`src/rtl/hamming_pkg.sv`:
```
// Shared Hamming(15,11) definitions: the codeword layout, the parity masks and the encoder
// function. The corrector uses the same package, so both sides agree on the bit mapping.
package hamming_pkg;

    localparam int N_DADOS  = 11;
    localparam int N_CODIGO = 15;

    localparam int IDX_P1 = 0;
    localparam int IDX_P2 = 1;
    localparam int IDX_P4 = 3;
    localparam int IDX_P8 = 7;

    // Codeword index of each data bit, in order dado[0..10].
    localparam int IDX_DADOS [N_DADOS] = '{2, 4, 5, 6, 8, 9, 10, 11, 12, 13, 14};

    // Each mask selects the data indices that one parity bit covers.
    localparam logic [N_CODIGO-1:0] MASCARA_P1 = 15'h5554;
    localparam logic [N_CODIGO-1:0] MASCARA_P2 = 15'h6664;
    localparam logic [N_CODIGO-1:0] MASCARA_P4 = 15'h7870;
    localparam logic [N_CODIGO-1:0] MASCARA_P8 = 15'h7F00;

    typedef enum logic {
        OCIOSO,
        TRANSMITE
    } estado_t;

    function automatic logic [N_CODIGO-1:0] gera_codigo(input logic [N_DADOS-1:0] dado);
        logic [N_CODIGO-1:0] c;
        c = '0;
        for (int i = 0; i < N_DADOS; i++) begin
            c[IDX_DADOS[i]] = dado[i];
        end
        c[IDX_P1] = ^(c & MASCARA_P1);
        c[IDX_P2] = ^(c & MASCARA_P2);
        c[IDX_P4] = ^(c & MASCARA_P4);
        c[IDX_P8] = ^(c & MASCARA_P8);
        return c;
    endfunction

endpackage

```
`src/rtl/fifo_sincrona.sv`:
```
// Synchronous FIFO with power-of-two depth. The head word is shown combinationally so a pop
// and a load into the shift register happen on the same edge.
module fifo_sincrona #(
    parameter int LARGURA      = 15,
    parameter int PROFUNDIDADE = 2
) (
    input  logic                          clk,
    input  logic                          rst_n,
    input  logic                          push,
    input  logic                          pop,
    input  logic [LARGURA-1:0]            dado_in,
    output logic [LARGURA-1:0]            cabeca,
    output logic                          cheio,
    output logic                          vazio,
    output logic [$clog2(PROFUNDIDADE):0] count
);

    localparam int PW = $clog2(PROFUNDIDADE);
    localparam logic [PW:0] COUNT_CHEIO = (PW + 1)'(PROFUNDIDADE);

    logic [LARGURA-1:0] mem [PROFUNDIDADE];
    logic [PW-1:0]      wr_ptr;
    logic [PW-1:0]      rd_ptr;

    // Pointers wrap naturally because the depth is a power of two.
    always_ff @(posedge clk) begin
        if (!rst_n) begin
            wr_ptr <= '0;
            rd_ptr <= '0;
            count  <= '0;
        end else begin
            if (push) wr_ptr <= wr_ptr + 1'b1;
            if (pop)  rd_ptr <= rd_ptr + 1'b1;
            case ({push, pop})
                2'b10:   count <= count + 1'b1;
                2'b01:   count <= count - 1'b1;
                default: count <= count;
            endcase
        end
    end

    always_ff @(posedge clk) begin
        if (push) mem[wr_ptr] <= dado_in;
    end

    assign cabeca = mem[rd_ptr];
    assign cheio  = (count == COUNT_CHEIO);
    assign vazio  = (count == '0);

endmodule

```
`src/rtl/codifica_hamming.sv`:
```
// Hamming(15,11) encoder feeding a codeword FIFO, followed by a bit-serial transmitter that
// sends each codeword LSB first with per-bit backpressure and counts completed frames.
module codifica_hamming
    import hamming_pkg::*;
#(
    parameter int PROFUNDIDADE = 2
) (
    input  logic                clk,
    input  logic                rst_n,
    input  logic [N_DADOS-1:0]  dado,
    input  logic                dado_valid,
    output logic                dado_ready,
    output logic                serial,
    output logic                serial_valid,
    output logic                serial_sof,
    input  logic                serial_ready,
    output logic [7:0]          palavras_enviadas
);

    localparam int CW = $clog2(PROFUNDIDADE) + 1;
    localparam logic [CW-1:0] PROF_C = CW'(PROFUNDIDADE);

    logic [N_CODIGO-1:0] cabeca;
    logic [N_CODIGO-1:0] shift;
    logic [3:0]          contador;
    logic [CW-1:0]       ocupacao;
    logic                cheio;
    logic                vazio;
    logic                push;
    logic                pop;
    estado_t             estado;

    assign dado_ready = (ocupacao < PROF_C);
    assign push       = dado_valid && !cheio;

    // A pop happens either when idle or on the last beat of a frame, so frames run back-to-back.
    assign pop = !vazio && ((estado == OCIOSO) ||
                            (estado == TRANSMITE && serial_ready && contador == 4'd14));

    fifo_sincrona #(
        .LARGURA      (N_CODIGO),
        .PROFUNDIDADE (PROFUNDIDADE)
    ) u_fifo (
        .clk     (clk),
        .rst_n   (rst_n),
        .push    (push),
        .pop     (pop),
        .dado_in (gera_codigo(dado)),
        .cabeca  (cabeca),
        .cheio   (cheio),
        .vazio   (vazio),
        .count   (ocupacao)
    );

    always_ff @(posedge clk) begin
        if (!rst_n) begin
            estado            <= OCIOSO;
            shift             <= '0;
            contador          <= '0;
            serial            <= 1'b0;
            serial_valid      <= 1'b0;
            serial_sof        <= 1'b0;
            palavras_enviadas <= '0;
        end else begin
            case (estado)
                OCIOSO: begin
                    if (!vazio) begin
                        shift        <= cabeca;
                        contador     <= '0;
                        serial       <= cabeca[0];
                        serial_valid <= 1'b1;
                        serial_sof   <= 1'b1;
                        estado       <= TRANSMITE;
                    end
                end
                TRANSMITE: begin
                    if (serial_ready) begin
                        if (contador == 4'd14) begin
                            palavras_enviadas <= palavras_enviadas + 8'd1;
                            if (!vazio) begin
                                shift      <= cabeca;
                                contador   <= '0;
                                serial     <= cabeca[0];
                                serial_sof <= 1'b1;
                            end else begin
                                serial       <= 1'b0;
                                serial_valid <= 1'b0;
                                serial_sof   <= 1'b0;
                                estado       <= OCIOSO;
                            end
                        end else begin
                            shift      <= shift >> 1;
                            serial     <= shift[1];
                            serial_sof <= 1'b0;
                            contador   <= contador + 4'd1;
                        end
                    end
                end
            endcase
        end
    end

endmodule

```
`config.mk`:
```
export PLATFORM = ihp-sg13g2
export DESIGN_NAME = codifica_hamming
export DESIGN_NICKNAME = d
export VERILOG_FILES = /design/src/rtl/hamming_pkg.sv /design/src/rtl/fifo_sincrona.sv /design/src/rtl/codifica_hamming.sv
export SDC_FILE = /design/constraint.sdc
export NUM_CORES = 1
export LEC_CHECK = 0
export BUFFER_PORTS_ARGS = -buffer_cell sg13g2_buf_2
export CAP_MARGIN = 40
export CORE_MARGIN = 25
export CORE_UTILIZATION = 62
export CTS_CLUSTER_DIAMETER = 50
export DETAILED_ROUTE_END_ITERATION = 12
export PLACE_DENSITY = 0.85
export SYNTH_ARGS = -nofsm -noshare
export SYNTH_HDL_FRONTEND = slang
export SYNTH_SLANG_ARGS = --single-unit
```
`constraint.sdc`:
```
create_clock -name clk -period 2 [get_ports clk]
set_input_delay 0.2 -clock clk [delete_from_list [all_inputs] [get_ports clk]]
set_output_delay 0.2 -clock clk [all_outputs]
set_load 0.02 [all_outputs]
```
Word-level counts from Yosys, hierarchy flattened
Memory sizes are Yosys's and may differ from the RTL's. A register that Yosys moved wholly into a read port is not among the register bits.
Cells that the tools add are included.
{"block": "classes", "add_sub_neg": 6, "n_lt_le_gt_ge": 1, "n_eq_ne": 8, "muxes": 30, "bitwise_logic": 1, "reduce_logical": 16}
{"cell": "$reduce_xor A15 Y1", "n": 4}
{"cell": "$mux W15", "n": 3}
{"cell": "$pmux W15 S2", "n": 1}
{"cell": "$mux W1", "n": 17}
{"cell": "$mux W4", "n": 3}
{"cell": "$add A8 B1 Y8 const B", "n": 1}
{"cell": "$pmux W1 S2", "n": 4}
{"cell": "$pmux W4 S2", "n": 1}
{"cell": "$ne A2 B2 Y1 const B", "n": 3}
{"cell": "$add A4 B1 Y4 const B", "n": 1}
{"cell": "$eq A2 B2 Y1 const B", "n": 2}
{"cell": "$eq A4 B4 Y1 const B", "n": 1}
{"cell": "$logic_and A1 B1 Y1", "n": 4}
{"cell": "$pmux W2 S2", "n": 1}
{"cell": "$reduce_and A4 Y1", "n": 1}
{"cell": "$reduce_and A3 Y1", "n": 1}
{"cell": "$add A1 B1 Y1 const B", "n": 2}
{"cell": "$add A2 B1 Y2 const B", "n": 1}
{"cell": "$eq A2 B1 Y1 const B", "n": 1}
{"cell": "$logic_not A1 Y1", "n": 2}
{"cell": "$logic_not A2 Y1", "n": 1}
{"cell": "$lt A2 B2 Y1 const B", "n": 1}
{"cell": "$ne A2 B1 Y1 const B", "n": 1}
{"cell": "$reduce_and A2 Y1", "n": 1}
{"cell": "4 further kinds", "n": 4}
{"block": "word_totals", "regBits": 35, "ramBits": 30, "out_inout_bits": 12, "wordCells": 73, "memories": 1}
{"memory": "u_fifo.mem", "depth": 2, "word_bits": 15, "rd": 1, "rd_clocked_by_memory_dff": 1, "write_ports": 1, "line_no": "fifo_sincrona.sv:21", "rtl": "logic [LARGURA-1:0] mem [PROFUNDIDADE];"}

Depth between registers and ports, before layout
Gate-level depths: netlist (run 1).
{"block": "logic_depth", "ltp_word": 6, "mapped_depth": 8, "depth_no_buf": 5}

Hierarchy
A second synthesis (run 1) with hierarchy kept.
{"block": "hier_totals", "cells_unflattened": 321, "area_unflattened_um2": 6221.5}
{"mod": "codifica_hamming", "instances": 1, "cells_per_inst": 217, "area_per_inst_um2": 3360.2, "seq_area_each_um2": 1469.7}
{"mod": "fifo_sincrona", "instances": 1, "cells_per_inst": 104, "area_per_inst_um2": 2861.3, "seq_area_each_um2": 1714.6}

Least setup slack after synthesis (run 1)
Ideal clock, no wire load.
{"block": "synth_timing", "kind": "reg2reg", "from": "register contador[1]", "to": "register palavras_enviadas[7]", "setup_time_ns": 0.117, "arrival_ns": 0.995, "path_slack_ns": 0.888, "path_stages_with_launch": 6, "synth_period_minus_slack_ns": 1.112, "path_cell_list": "dfrbpq_1 -> nand3_1 -> nor4_2 -> nand4_1 -> xnor2_1 -> and2_1"}
{"block": "synth_via", "elab_chain_len": 2}
{"element": "from (decl)", "line_no": "codifica_hamming.sv:25", "rtl": "logic [3:0] contador;"}
{"element": "from (signal assigned)", "line_no": "codifica_hamming.sv:95", "rtl": "contador <= contador + 4'd1;"}
{"element": "$eq A4 B4 Y1", "line_no": "codifica_hamming.sv:78", "rtl": "if (contador == 4'd14) begin"}
{"element": "$reduce_and A3 Y1 (no source line)"}
{"element": "to (signal assigned)", "line_no": "codifica_hamming.sv:79", "rtl": "palavras_enviadas <= palavras_enviadas + 8'd1;"}
{"element": "to (decl)", "line_no": "codifica_hamming.sv:17", "rtl": "output logic [7:0] palavras_enviadas"}
No other way between the ends.
A chain may end at the register's enable or synchronous reset.

Final worst setup path (run 1)
{"block": "layout_timing", "from": "register contador[3]", "to": "register shift[12]"}
{"block": "layout_via", "elab_chain_len": 4}
{"element": "$eq A4 B4 Y1", "line_no": "codifica_hamming.sv:78"}
{"element": "$mux W15", "line_no": "codifica_hamming.sv:78"}
{"element": "$mux W15", "line_no": "codifica_hamming.sv:77", "rtl": "if (serial_ready) begin"}
{"element": "$pmux W15 S2", "line_no": "codifica_hamming.sv:65", "rtl": "case (estado)"}
{"element": "to (signal assigned)", "line_no": "codifica_hamming.sv:92", "rtl": "shift <= shift >> 1;"}
{"element": "to (decl)", "line_no": "codifica_hamming.sv:24", "rtl": "logic [N_CODIGO-1:0] shift;"}
No other way between the ends. The select of a mux whose other input is x is not followed.

==> results.md, run 1 <==
Run status:
- The run finished, with violations left.
- The checks that failed: fanout limit.

Pwr:
- Of the total power, the share spent switching nets is 18.6%.
- The sequential share of power is 59.5%.
- The power share of the clock group is 29.2%.
- Dividing total power by cell area gives a power density of 479 nW/µm².
- In this run the static leakage power is 171 nW.
- In this run the power spent charging and discharging nets is 0.000638 W.
- The design internal power is 0.00280 W.
- Combinational logic is responsible for 11.3% of the overall power.
- The worst IR drop on VDD is 8350 µV.

STA:
- The number of max-slew violations in the final report was 0.
- On the final layout, the worst hold slack is 0.0319 ns.
- The part of the cycle the worst path needs is 73.0%.
- For the final database, setup skew stands at 0.00295 ns.
- The number of failing setup endpoints in the final timing report is 0.
- The time the worst path needs with I/O delays and setup is 1.46 ns.
- At the pin with the least slew margin, the transition time is 0.345 ns.
- The summed negative setup slack over all endpoints is 0 ns.
- The max-fanout violation count is 1.
- For this run, the top clock speed supported by timing is 685 MHz.
- Headroom to the max-slew limit came out at 86.2%.
- Setup repair after global routing left no endpoint under its margin.
- The total count of hold-check failures in the final report is 0.

Global route:
- Global routing used 0% of the available Metal4 tracks.
- The via count of the first global-routing pass is 2657.
- The Metal3 global-route usage is 9.41%.
- The overall routing resource usage is 6.67%.
- The layer with the highest usage is Metal2.
- Entering global routing, the biggest net connects 17 pins.
- The total grt overflow is 0.
- The first global-routing pass estimated 16.4 mm of wire.
- In the global route stage, Metal2 resource usage came out at 18.3%.
- The number of antenna violations at the first check in global routing is 0.

CTS:
- The post-cts sizing count is 0.
- The clock transition at the registers of the reported paths is 0.03 ns.
- The cell at the root of the clock tree is sg13g2_buf_4.
- The number of buffers added by the clock tree synthesis step is 17.
- The worst-skew pair later-pin latency is 0.33 ns.
- The post-CTS repair timing setup buffer count is 0.
- The largest buffer count on any clock path is 2.
- The total clock sinks is 65.
- The H-tree was split into 4 levels.
- TritonCTS built the clock tree.
- Buffers inserted to repair hold after CTS numbered 0.

Routing:
- The first detailed-routing pass ran for 4 iterations.
- Detailed routing placed a total of 3.81 mm of wire on Metal3.
- After detailed routing, the number of remaining DRC violations is 0.
- The number of vias per cell after detailed routing is 5.41.
- The total detailed-routing wirelength is 9.72 mm.
- The count of nets left with antenna violations once routing finished came out at 0.
- Wire segments on Metal4 add up to 243 µm in the final route.
- The count of routing violations after the opening detailed-route iteration is 141.
- After detailed routing, the wire length on Metal2 is 5.67 mm.
- The routed length per placed instance is 21.1 µm.
- The detailed-route via count is 2488.

Synthesis:
- The average cell area after synthesis is 18.0 µm².
- Summing the areas of all xor and xnor instances in the mapped netlist gives 6.76% of the synthesized area.
- The number of distinct library cells after synthesis is 27.
- The netlist area before placement is 6010 µm².
- The synthesized design devotes to its leading area cell type 52.9% of total area.
- The library cell with the largest summed area after synthesis is sg13g2_dfrbpq_1.
- The share of the Yosys chip area taken by registers is 52.9%.
- The portion of netlist area occupied by mux cells is 11.5%.
- The number of warning messages in the yosys log is 1.
- Sorting the synthesized cells by area gives the leading types as sg13g2_dfrbpq_1 (53%), sg13g2_mux2_1 (11%), sg13g2_nand2_1 (5.7%), sg13g2_a21oi_1 (5.6%), sg13g2_xnor2_1 (4.8%).
- Counting every instance in the synthesized netlist gives 334.
- The flop and latch count out of synthesis is 65.
- Summing the areas of all and, or, nand and nor instances in the mapped netlist gives 16.2% of the synthesized area.
- After synthesis, the largest family of logic cells by area is simple AND/OR/NAND/NOR gates.
- The complex-gate fraction of the synthesized area is 8.84%.

Floorplanning:
- The initial core utilization is 65.0%.
- Pin placement for this block handled 27 I/O pins.
- Measured along the y axis, the die boundary spans 148 µm.
- The tap cell instance count is 0.
- After floorplanning, the core was sized to cover 9250 µm².
- In this run the horizontal extent of the chip is 148 µm.
- After floorplanning, the core was divided into 25 placement rows.
- The die covers 22100 µm².

Worst setup path:
- The worst setup path is of the reg -> reg kind.
- The most critical setup path has its startpoint at contador[3]$_SDFFE_PN0P_.
- The worst register-to-register path ends at shift[12]$_SDFFE_PN0P_.
- The endpoint type of the worst setup path is a register.
- Data on the critical path arrives at its endpoint at 1.66 ns.
- The startpoint identified for the worst register-to-register timing path is contador[3]$_SDFFE_PN0P_.
- Following the worst setup path forward leads to its endpoint at shift[12]$_SDFFE_PN0P_.
- The number of cells on the worst reg-to-reg path is 7.
- The sort of element at the start of the critical path is a register.
- STA puts the critical path data required time at 2.20 ns.
- Across all register-to-register paths, the minimum setup slack is 0.54 ns.
- Along the worst path, the maximum fanout reaches 8.

Placed design:
- The count of input and output buffers is 26.
- The congestion estimate from routability-driven global placement came to 0.477.
- The wire-length estimate of the detail-placed layout is 7.61 mm.
- The total cell area at the placement stage is 6700 µm².

Finish:
- The library cells used most frequently in the layout, excluding fill and tap cells, are sg13g2_dfrbpq_1 (65), sg13g2_tiehi (65), sg13g2_nand2_1 (47).
- The design area is 7180 µm².
- Of the cells placed in the final design, the portion with a size suffix greater than 1 is 10.4%.
- Relative to the synthesized area, the layout overhead comes to 19.3%.
- The fraction of the core area covered by cells at the end of the flow is 77.6%.
- 0 antenna diodes ended up in the layout.
- The net count of the finished layout is 462.
- After filler insertion, the fill cell instance count of the layout stands at 395.

Worst hold path:
- The class of the worst hold path is in -> reg.

Run:
- The max-capacitance violation count is 0.
==> cell type report <==
type / count / area (µm²) / share of cell area [%]
Clock inverter: 15 / 81.6 / 1.14
Inverter: 9 / 49.0 / 0.683
Clock buffer: 17 / 392 / 5.46
Tie cell: 65 / 472 / 6.57
Sequential cell: 65 / 3180 / 44.4
Timing Repair Buffer: 48 / 399 / 5.56
Multi-Input combinational cell: 241 / 2600 / 36.2
==> synthesized netlist by cell type (all sizes together) <==
library cell	n
a21o	1
a21oi	38
a22oi	3
and2	4
buf	18
dfrbpq	65
inv	9
mux2	38
nand2	47
nand2b	31
nand3	8
nand3b	1
nand4	1
nor2	18
nor2b	1
nor3	4
nor4	1
o21ai	15
or2	2
tiehi	1
xnor2	20
xor2	8
==> state kept, by name, indices dropped and copies added (netlist names), named ones only <==
signal,flops
u_fifo.mem,30
u_fifo.wr_ptr,1
u_fifo.rd_ptr,1
palavras_enviadas,8
u_fifo.count,2
serial_sof,1
estado,1
serial,1
serial_valid,1
shift,14
contador,4
==> per-layer routing <==
layer,vias to the layer above,share of wire [%]
Metal5,-,0
Metal4,0,2.5
Metal3,71,39
Metal2,1079,58
Metal1,1338,-
==> power groups by stage <==
stage	Combinational [W]	Sequential, W	Clock [W]
floorplan	0.000308	0.00204	0
global placement	0.000369	0.00206	0
detailed placement	0.000382	0.00206	0
CTS	0.000386	0.00205	0.00102
global route	0.000434	0.00206	0.00109
finish	0.000388	0.00205	0.00100
==> worst min path at each step <==
| stage | start | end | slack [ns] | cells after the start |
|---|---|---|---|---|
| 2_1_floorplan | u_fifo.mem[1][7]$_DFFE_PP_ | u_fifo.mem[1][7]$_DFFE_PP_ | 0.26 | 2 |
| 3_3_place_gp | u_fifo.mem[1][7]$_DFFE_PP_ | u_fifo.mem[1][7]$_DFFE_PP_ | 0.27 | 2 |
| 3_5_place_dp | u_fifo.mem[1][7]$_DFFE_PP_ | u_fifo.mem[1][7]$_DFFE_PP_ | 0.28 | 2 |
| 4_1_cts | rst_n | palavras_enviadas[7]$_SDFFE_PN0P_ | 0.02 | 2 |
| 5_1_grt | rst_n | palavras_enviadas[7]$_SDFFE_PN0P_ | 0.01 | 2 |
| 6_report | rst_n | palavras_enviadas[7]$_SDFFE_PN0P_ | 0.03 | 2 |
==> kinds of logic (layout without fill, tap and decap cells) <==
| kind of cell | after synthesis | count (layout) |
|---|---|---|
| multiplexers | 38 | 38 |
| XOR/XNOR | 28 | 28 |
| buffers and inverters | 27 | 89 |
| flip-flops | 65 | 65 |
| AND/OR/NAND/NOR | 118 | 118 |
| AO/OA/AOI/OAI | 57 | 57 |
| other | 1 | 65 |
==> stage by stage <==
| stage | setup WS, ns | total power [W] | std cells |
|---|---|---|---|
| final | 0.540 | 0.00344 | 460 |
| after global routing | 0.363 | 0.00358 | 460 |
| after detailed placement | 0.542 | 0.00245 | 428 |
| after floorplan | 0.888 | 0.00235 | 398 |
| after global placement | 0.686 | 0.00243 | 428 |
| after CTS | 0.547 | 0.00345 | 460 |
==> critical path, stage by stage (launching register included) <==
cell and delay, ns:
sg13g2_dfrbpq_1 0.24, sg13g2_nand2b_1 0.11, sg13g2_o21ai_1 0.31, sg13g2_a21oi_2 0.20
sg13g2_buf_1 0.16, sg13g2_buf_1 0.15, sg13g2_nand2b_1 0.11, sg13g2_a21oi_1 0.07
Note: power is estimated with default switching activity, not from simulation.
==> run 2, diff against run 1 <==
ABC_AREA = 1   (was not set)
CORE_UTILIZATION = 53   (was 62)
PLACE_DENSITY = 0.77   (was 0.85)
clock period = 1.3 ns   (was 2 ns; I/O delays follow)
==> results.md, run 2 <==
Synthesis:
- The most repeated cell in the gate-level netlist after synthesis is sg13g2_dfrbpq_1.
- The simple-gate share of the synthesized area is 16.4%.
- The library cell with the largest summed area after synthesis is sg13g2_dfrbpq_1.
- The complex-gate fraction of the synthesized area is 18.4%.
- By count the netlist is led by sg13g2_dfrbpq_1 (65), sg13g2_o21ai_1 (64), sg13g2_a21oi_1 (45).
- Sequential elements use 53.2% of the synthesized area.
- Synthesis produced 383 cells.
- After Yosys synthesis, XOR and XNOR cells account for 4.85% of the synthesized area.
- The number of warning messages in the yosys log is 1.
- After synthesis, the netlist uses 25 different library cells.
- The top cell type by area accounts for 53.2% of the synthesized area.
- In the synthesized netlist, mux cells make up 0% of the area.
- Sorting the synthesized cells by area gives the leading types as sg13g2_dfrbpq_1 (53%), sg13g2_o21ai_1 (9.7%), sg13g2_a21oi_1 (6.8%), sg13g2_nand2_1 (5.3%), sg13g2_xnor2_1 (4.1%).
- The netlist area before placement is 5990 µm².
- The largest family of logic cells by synthesized area is compound AO/OA/AOI/OAI gates.
- The dominant register cell in the synthesized netlist is sg13g2_dfrbpq_1.
- The flop and latch count out of synthesis is 65.
- After synthesis, the mean cell area works out to 15.6 µm².

STA:
- The number of failing setup endpoints in the final timing report is 0.
- The final clock skew is 0.00361 ns.
- The pin slew with the least headroom to its limit is 0.217 ns.
- Headroom to the max-slew limit came out at 91.3%.
- The smallest clock period supported by the final layout is computed as 1.23 ns.
- The max-fanout violation count is 1.
- The total count of hold-check failures in the final report was 0.
- The number of max-slew violations in the final report is 0.
- Timing would allow up to 815 MHz.
- The part of the cycle the worst path needs is 94.4%.

Run:
- The max-capacitance violation count is 0.

Floorplanning:
- The area of the core region is 10800 µm².
- During I/O placement, the number of pins put on the boundary was 27.
- The initial core utilization is 55.6%.
- From left edge to right edge, the die measures 156 µm.
- From bottom edge to top edge, the die measures 156 µm.
- The die covers 24400 µm².
- The tap cell instance count is 0.
- The number of rows created at floorplan is 27.

Finish:
- The repair_antennas step left the layout with diodes totalling 0.
- The share of final-layout standard cells stronger than drive strength 1 is 13.0%.
- Summing all multi-input logic gate instances after layout gives 2380 µm².
- The largest registers in the layout are u_fifo.mem: 30 flops, shift: 14 flops, palavras_enviadas: 8 flops.
- The fraction of the core area covered by cells at the end of the flow is 67.6%.
- Fill cells in the final layout number 548.
- u_fifo.mem holds more flip-flops than any other register.
- The net count of the finished layout is 527.
- Compared with the post-synthesis result, the final layout area differs by 21.7%.
- The post-layout instance count excluding filler cells is 525.
- With fillers left out, the area of the finished cells amounts to 7290 µm².
- In the layout the commonest cells are sg13g2_dfrbpq_1 (65), sg13g2_tiehi (65), sg13g2_o21ai_1 (64).
- The register area is 3180 µm².
- The register with the most flip-flops in the layout has 30 of them.

Routing:
- The number of vias per cell after detailed routing is 5.22.
- The total detailed-routing wirelength is 9.77 mm.
- The detailed-route DRC error count is 0.
- The detailed-route via count is 2742.
- The detailed router finished its first iteration with 137 violations.
- The first TritonRoute pass finished after 4 iterations.
- The count of nets left with antenna violations once routing finished came out at 0.
- After detailed routing, the average wire length per cell comes to 18.6 µm.

CTS:
- The number of buffers added by the clock tree synthesis step is 17.
- The clock transition at the registers of the reported paths is 0.03 ns.
- The clock net in this run drives a total of 65 sinks.
- The worst-skew pair later-pin latency is 0.33 ns.
- Clock tree synthesis selected as its root buffer the cell sg13g2_buf_4.
- The clock passes through at most 2 buffers.
- TritonCTS built the clock tree.
- The clock tree synthesis step divided the H-tree into 4 levels.

Worst setup path:
- Traced cell by cell, the critical path runs through nand2_1 > nor2b_1 > nand3_1 > nor3_2 > buf_1 > and2_1 > nor2_1 > nor2_1.
- The top fanout value on the critical path is 5.
- The critical register-to-register path endpoint is palavras_enviadas[6]$_SDFFE_PN0P_.
- The slowest stage of the critical path is the sg13g2_dfrbpq_1 cell.
- The slack of the worst reg-to-reg path is 0.07 ns.
- The endpoint type of the worst setup path is a register.
- The capture point of the critical path is palavras_enviadas[6]$_SDFFE_PN0P_.
- The setup path with the least slack is of type reg -> reg.
- STA classifies the critical path startpoint as a register.
- Data on the critical path is required at its endpoint by 1.50 ns.
- The total number of cells along the worst setup path is 8.
- The endpoint arrival time on the critical path is 1.43 ns.
- The path depth of the worst reg2reg path is 8.
- The most critical setup path has its startpoint at palavras_enviadas[0]$_SDFFE_PN0P_.
- The number of buffers and inverters on the critical path is 1.
- The startpoint of the worst register-to-register path is palavras_enviadas[0]$_SDFFE_PN0P_.
- The cell family contributing the most delay on the critical path is simple AND/OR/NAND/NOR gates.
- The cell that appears most often on the critical path is sg13g2_nor2_1.
- For this run, the slowest stage of the critical path takes 0.20 ns.

Pwr:
- The design internal power is 0.00448 W.
- The combinational share of power is 14.1%.
- The leakage component of the power is 255 nW.
- The switching power summed over all nets is 0.00120 W.
- The power share of the clock group is 27.0%.
- Of the total power, registers draw 58.9%.
- Dividing total power by cell area gives a power density of 781 nW/µm².
- The worst IR drop on VDD is 7480 µV.
- Net switching is 21.2% of the power.

Worst hold path:
- The class of the worst hold path is in -> reg.

Global route:
- The maximum number of pins on one net before global-route repair is 17.
- For this run, the total global-route usage over all layers was measured as 5.74%.
- The via count of the first global-routing pass is 2735.
- The number of antenna violations at the first check in global routing was 0.
- The wire length of the first global-routing pass is 15.7 mm.
- For this run the aggregate overflow at the end of global routing stands at 0.

Placed design:
- Including well taps, the total number of placed cells is 485.
- Once placement finished, the instance area stood at 6730 µm².
- The final estimated routing congestion in global placement is 0.493.
- The HPWL after detailed placement is 7.46 mm.
- The count of input and output buffers is 26.

Run status:
- The final reports fail on fanout limit.
- The run finished, with violations left.
-- run 2: logic make-up after synthesis --
logic type / count (synthesis)
compound gates: 117
xor+xnor: 20
buf+inv: 61
flops: 65
other cells: 1
simple gates: 119
-- run 2: worst register-to-register path, stage delays in order (launching register included) --
cell	delay, ns
sg13g2_dfrbpq_1	0.20
sg13g2_nand2_1	0.08
sg13g2_nor2b_1	0.11
sg13g2_nand3_1	0.20
sg13g2_nor3_2	0.19
sg13g2_buf_1	0.12
sg13g2_and2_1	0.10
sg13g2_nor2_1	0.04
sg13g2_nor2_1	0.06
-- run 2: timing repair --
item	in CTS	in global routing
hold buffers	2	0
setup buffers	0	6
endpoints found under the hold margin	3	0
setup endpoints to repair	0	4
gates resized for setup	0	1
-- run 2: stage by stage --
step | total power, W | worst slack (ns) | hold WS [ns] | TNS (ns)
after global placement | 0.00413 | 0.179 | 0.272 | 0
after global routing | 0.00595 | -0.00324 | 0.00560 | -0.00498
after CTS | 0.00571 | 0.104 | 0.00426 | 0
after detailed placement | 0.00416 | 0.115 | 0.281 | 0
after floorplan | 0.00395 | 0.251 | 0.232 | 0
final | 0.00569 | 0.0726 | 0.0192 | 0
-- run 2: cell type report --
cell class	count	share of cell area, %
clock inverters	15	1.12
repair buffers	62	7.15
inverters	45	3.54
multi-input cells	256	32.6
tie cells	65	6.47
clock buffers	17	5.38
flip-flops and latches	65	43.7
-- run 2: power by group through the flow --
stage	Clock (W)	Combinational [W]	Sequential, W
floorplan	0	0.000612	0.00334
global placement	0	0.000760	0.00337
detailed placement	0	0.000787	0.00337
CTS	0.00156	0.000799	0.00335
global route	0.00165	0.000910	0.00338
finish	0.00154	0.000804	0.00335
-- run 2: worst min-delay path by stage --
stage,start,end,slack [ns],cells after the start
after floorplan,rst_n,register,0.23,2
after global placement,u_fifo.rd_ptr$_SDFFE_PN0P_,register,0.27,1
after detailed placement,u_fifo.mem[0][3]$_DFFE_PP_,u_fifo.mem[0][3]$_DFFE_PP_,0.28,2
after CTS,dado[8],u_fifo.mem[0][12]$_DFFE_PP_,0.004,3
after global routing,dado[8],u_fifo.mem[0][12]$_DFFE_PP_,0.006,3
final,dado[8],u_fifo.mem[0][12]$_DFFE_PP_,0.02,3
-- run 2: per-layer routing --
metal	track usage (%)	wire [µm]	vias up
Metal2	14.7	5240	1185
Metal1	-	-	1507
Metal3	8.66	4170	50
Metal5	0	0	-
Metal4	0.321	352	0
==> run 3, diff against run 2 <==
ABC_AREA = not set   (was 1)
CORE_UTILIZATION = 54   (was 53)
PLACE_DENSITY = 0.78   (was 0.77)
==> results.md, run 3 (synthesis gave the netlist of run 1 again) <==
STA:
- The time the worst path needs with I/O delays and setup is 1.23 ns.
- For the pin with the worst max-slew slack, the measured transition is 0.288 ns.
- The number of max-slew violations in the final report is 0.
- Setup repair after global routing could not meet its margin everywhere.
- The max-fanout violation count came to 1.
- The maximum clock frequency is 813 MHz.
- The final clock skew is 0.00477 ns.
- In this run the tightest slew margin relative to its limit is 88.5%.
- Dividing the final minimum period by the clock period gives 94.6%.
- The total count of hold-check failures in the final report came to 0.
- Setup violations remaining at the end of the flow were counted as 0.

Finish:
- The register bank with the most flops is u_fifo.mem.
- The number of flip-flops in the largest register is 30.
- In the final layout, the share of cells above drive strength 1 is 11.5%.
- After filler insertion, the fill cell instance count of the layout stands at 498.
- The largest registers in the layout are u_fifo.mem: 30 flops, shift: 14 flops, palavras_enviadas: 8 flops.
- After routing the design area is 7370 µm².
- The number of antenna diodes in the final layout is 0.
- After the last flow step, the layout net total stands at 479.
- In the layout the commonest cells are sg13g2_dfrbpq_1 (65), sg13g2_tiehi (65), sg13g2_nand2_1 (47).
- Compared with the post-synthesis result, the final layout area differs by 22.5%.
- The post-layout instance count excluding filler cells is 477.

Global route:
- Entering global routing, the biggest net connects 17 pins.
- Global routing used 5.63% of the available tracks across all layers.
- The total grt overflow is 0.
- The wire length of the first global-routing pass is 15.3 mm.
- The via count of the first global-routing pass was 2614.
- The number of antenna violations at the first check in global routing is 0.

Floorplanning:
- The chip height is 156 µm.
- The floorplan has 27 rows.
- The die covers 24200 µm².
- During I/O placement, the number of pins put on the boundary was 27.
- Once the floorplan was initialized, standard cells occupied 56.3% of the core.
- The tap cell instance count is 0.
- From left edge to right edge, the die measures 156 µm.
- The area of the core region is 10700 µm².

Routing:
- The number of vias per cell after detailed routing is 5.17.
- The first detailed-routing pass ran for 5 iterations.
- The detailed-route via count is 2465.
- Once detail routing completed, the nets flagged for antenna violations numbered 0.
- The total detailed-routing wirelength is 9.35 mm.
- In this run, the number of DRC markers left after iteration 0 of detailed routing was 117.
- Dividing the detail-routed wire length by the instance count gives 19.6 µm.
- The detailed-route DRC error count is 0.

Placed design:
- The cell count after placement is 437.
- Summing all placed instances gives a cell area of 6800 µm².
- The wire-length estimate of the detail-placed layout is 7.16 mm.
- The count of input and output buffers is 26.
- The congestion estimate from routability-driven global placement came to 0.494.

Worst setup path:
- The required time of the critical path is 1.51 ns.
- The worst setup path is of the reg -> reg kind.
- The endpoint arrival time on the critical path is 1.44 ns.
- Of all nets on the critical path, the largest fanout is 5.
- STA classifies the critical path endpoint as a register.
- The worst setup path is launched from a register.

Run status:
- The checks that failed: fanout limit.
- The run finished, with violations left.

Pwr:
- Internal power comes to 0.00433 W.
- The switching portion of total power is 18.2%.
- The leakage component of the power is 250 nW.
- Per report_power, the sequential group accounts for 59.4% of the total.
- Per report_power, the clock group accounts for 29.0% of the total.
- The share of total power dissipated in combinational logic is 11.6%.
- The completed layout was analyzed and its total power is 0.00529 W.
- The power density over the cells is 718 nW/µm².
- VDD sags by at most 7910 µV.
- The switching power summed over all nets is 0.000964 W.

CTS:
- The total clock sinks is 65.
- The clock transition at the registers of the reported paths is 0.03 ns.
- The H-tree was split into 4 levels.
- Clock latency on the worst-skew pair, taken at its later pin, is 0.33 ns.
- CTS placed an instance of sg13g2_buf_4 at the clock tree root.
- The number of buffers added by the clock tree synthesis step is 17.
- TritonCTS built the clock tree.
- The largest buffer count on any clock path is 2.

Worst hold path:
- The class of the worst hold path is in -> reg.

Run:
- The max-capacitance violation count is 0.
[run 3: cell count changes in the layout (fill, tap and decap cells not counted), moves of 8 or more]
cell	previous run	this run
sg13g2_a21oi_1	45	37
sg13g2_inv_1	55	24
sg13g2_mux2_1	0	38
sg13g2_nand2b_1	5	31
sg13g2_nor2b_1	17	1
sg13g2_nor3_1	14	4
sg13g2_o21ai_1	64	15
[run 3: cell type report]
cell class                 count  area, µm²  share of cell area (%)
sequential                    65       3180                    43.2
multi-input combinational    241       2600                    35.3
timing repair buffer          65        588                    7.98
tie                           65        472                    6.40
clock buffer                  17        392                    5.32
clock inverter                15       81.6                    1.11
inverter                       9       49.0                   0.665
[run 3: worst max-delay path, cell delays in order (launching register included)]
cell	delay, ns
sg13g2_dfrbpq_1	0.19
sg13g2_buf_1	0.14
sg13g2_nand3_1	0.14
sg13g2_buf_1	0.14
sg13g2_o21ai_1	0.14
sg13g2_buf_1	0.15
sg13g2_nor3_1	0.06
sg13g2_a21oi_1	0.08
sg13g2_a21oi_1	0.07
[run 3: metal layers]
metal	global-route usage, %	up-vias	routed length, µm	share of wire, %
Metal5	0	-	21	0.22
Metal4	0.0760	2	246	2.6
Metal3	8.96	44	4090	44
Metal2	14.1	1054	5000	53
Metal1	-	1365	-	-
[run 3: path summary, 6_finish.rpt]
| path | start | end | slack (ns) | depth (start not counted) |
|---|---|---|---|---|
| max reg2reg | contador[1]$_SDFFE_PN0P_ | u_fifo.count[0]$_SDFFE_PN0P_ | 0.07 | 8 |
| min | dado[5] | u_fifo.mem[0][9]$_DFFE_PP_ | 0.03 | 2 |
| min reg2reg | u_fifo.mem[0][7]$_DFFE_PP_ | u_fifo.mem[0][7]$_DFFE_PP_ | 0.28 | 2 |
| max | contador[1]$_SDFFE_PN0P_ | u_fifo.count[0]$_SDFFE_PN0P_ | 0.07 | 8 |
[run 3: power by group through the flow]
stage	combinational, W	sequential, W	clock (W)
after global routing	0.000682	0.00317	0.00169
after CTS	0.000604	0.00315	0.00158
after detailed placement	0.000597	0.00317	0
after floorplan	0.000473	0.00314	0
final	0.000611	0.00314	0.00154
after global placement	0.000579	0.00317	0
[run 3: stage by stage]
| step | util, % | setup slack (ns) | TNS [ns] | hold WS (ns) |
|---|---|---|---|---|
| 2_1_floorplan | - | 0.188 | 0 | 0.217 |
| 3_3_place_gp | 63.6 | 0.135 | 0 | 0.272 |
| 3_5_place_dp | 63.6 | 0.0953 | 0 | 0.278 |
| 4_1_cts | 68.4 | 0.0752 | 0 | 0.00000550 |
| 5_1_grt | 69.0 | -0.00150 | -0.00150 | 0.00300 |
| 6_report | 69.0 | 0.0702 | 0 | 0.0300 |
[run 3: repair_timing]
item | in CTS | in global routing
hold buffers | 2 | 2
setup endpoints to repair | 0 | 11
endpoints found under the hold margin | 2 | 4
setup buffers | 0 | 4
resized for setup | 0 | 0
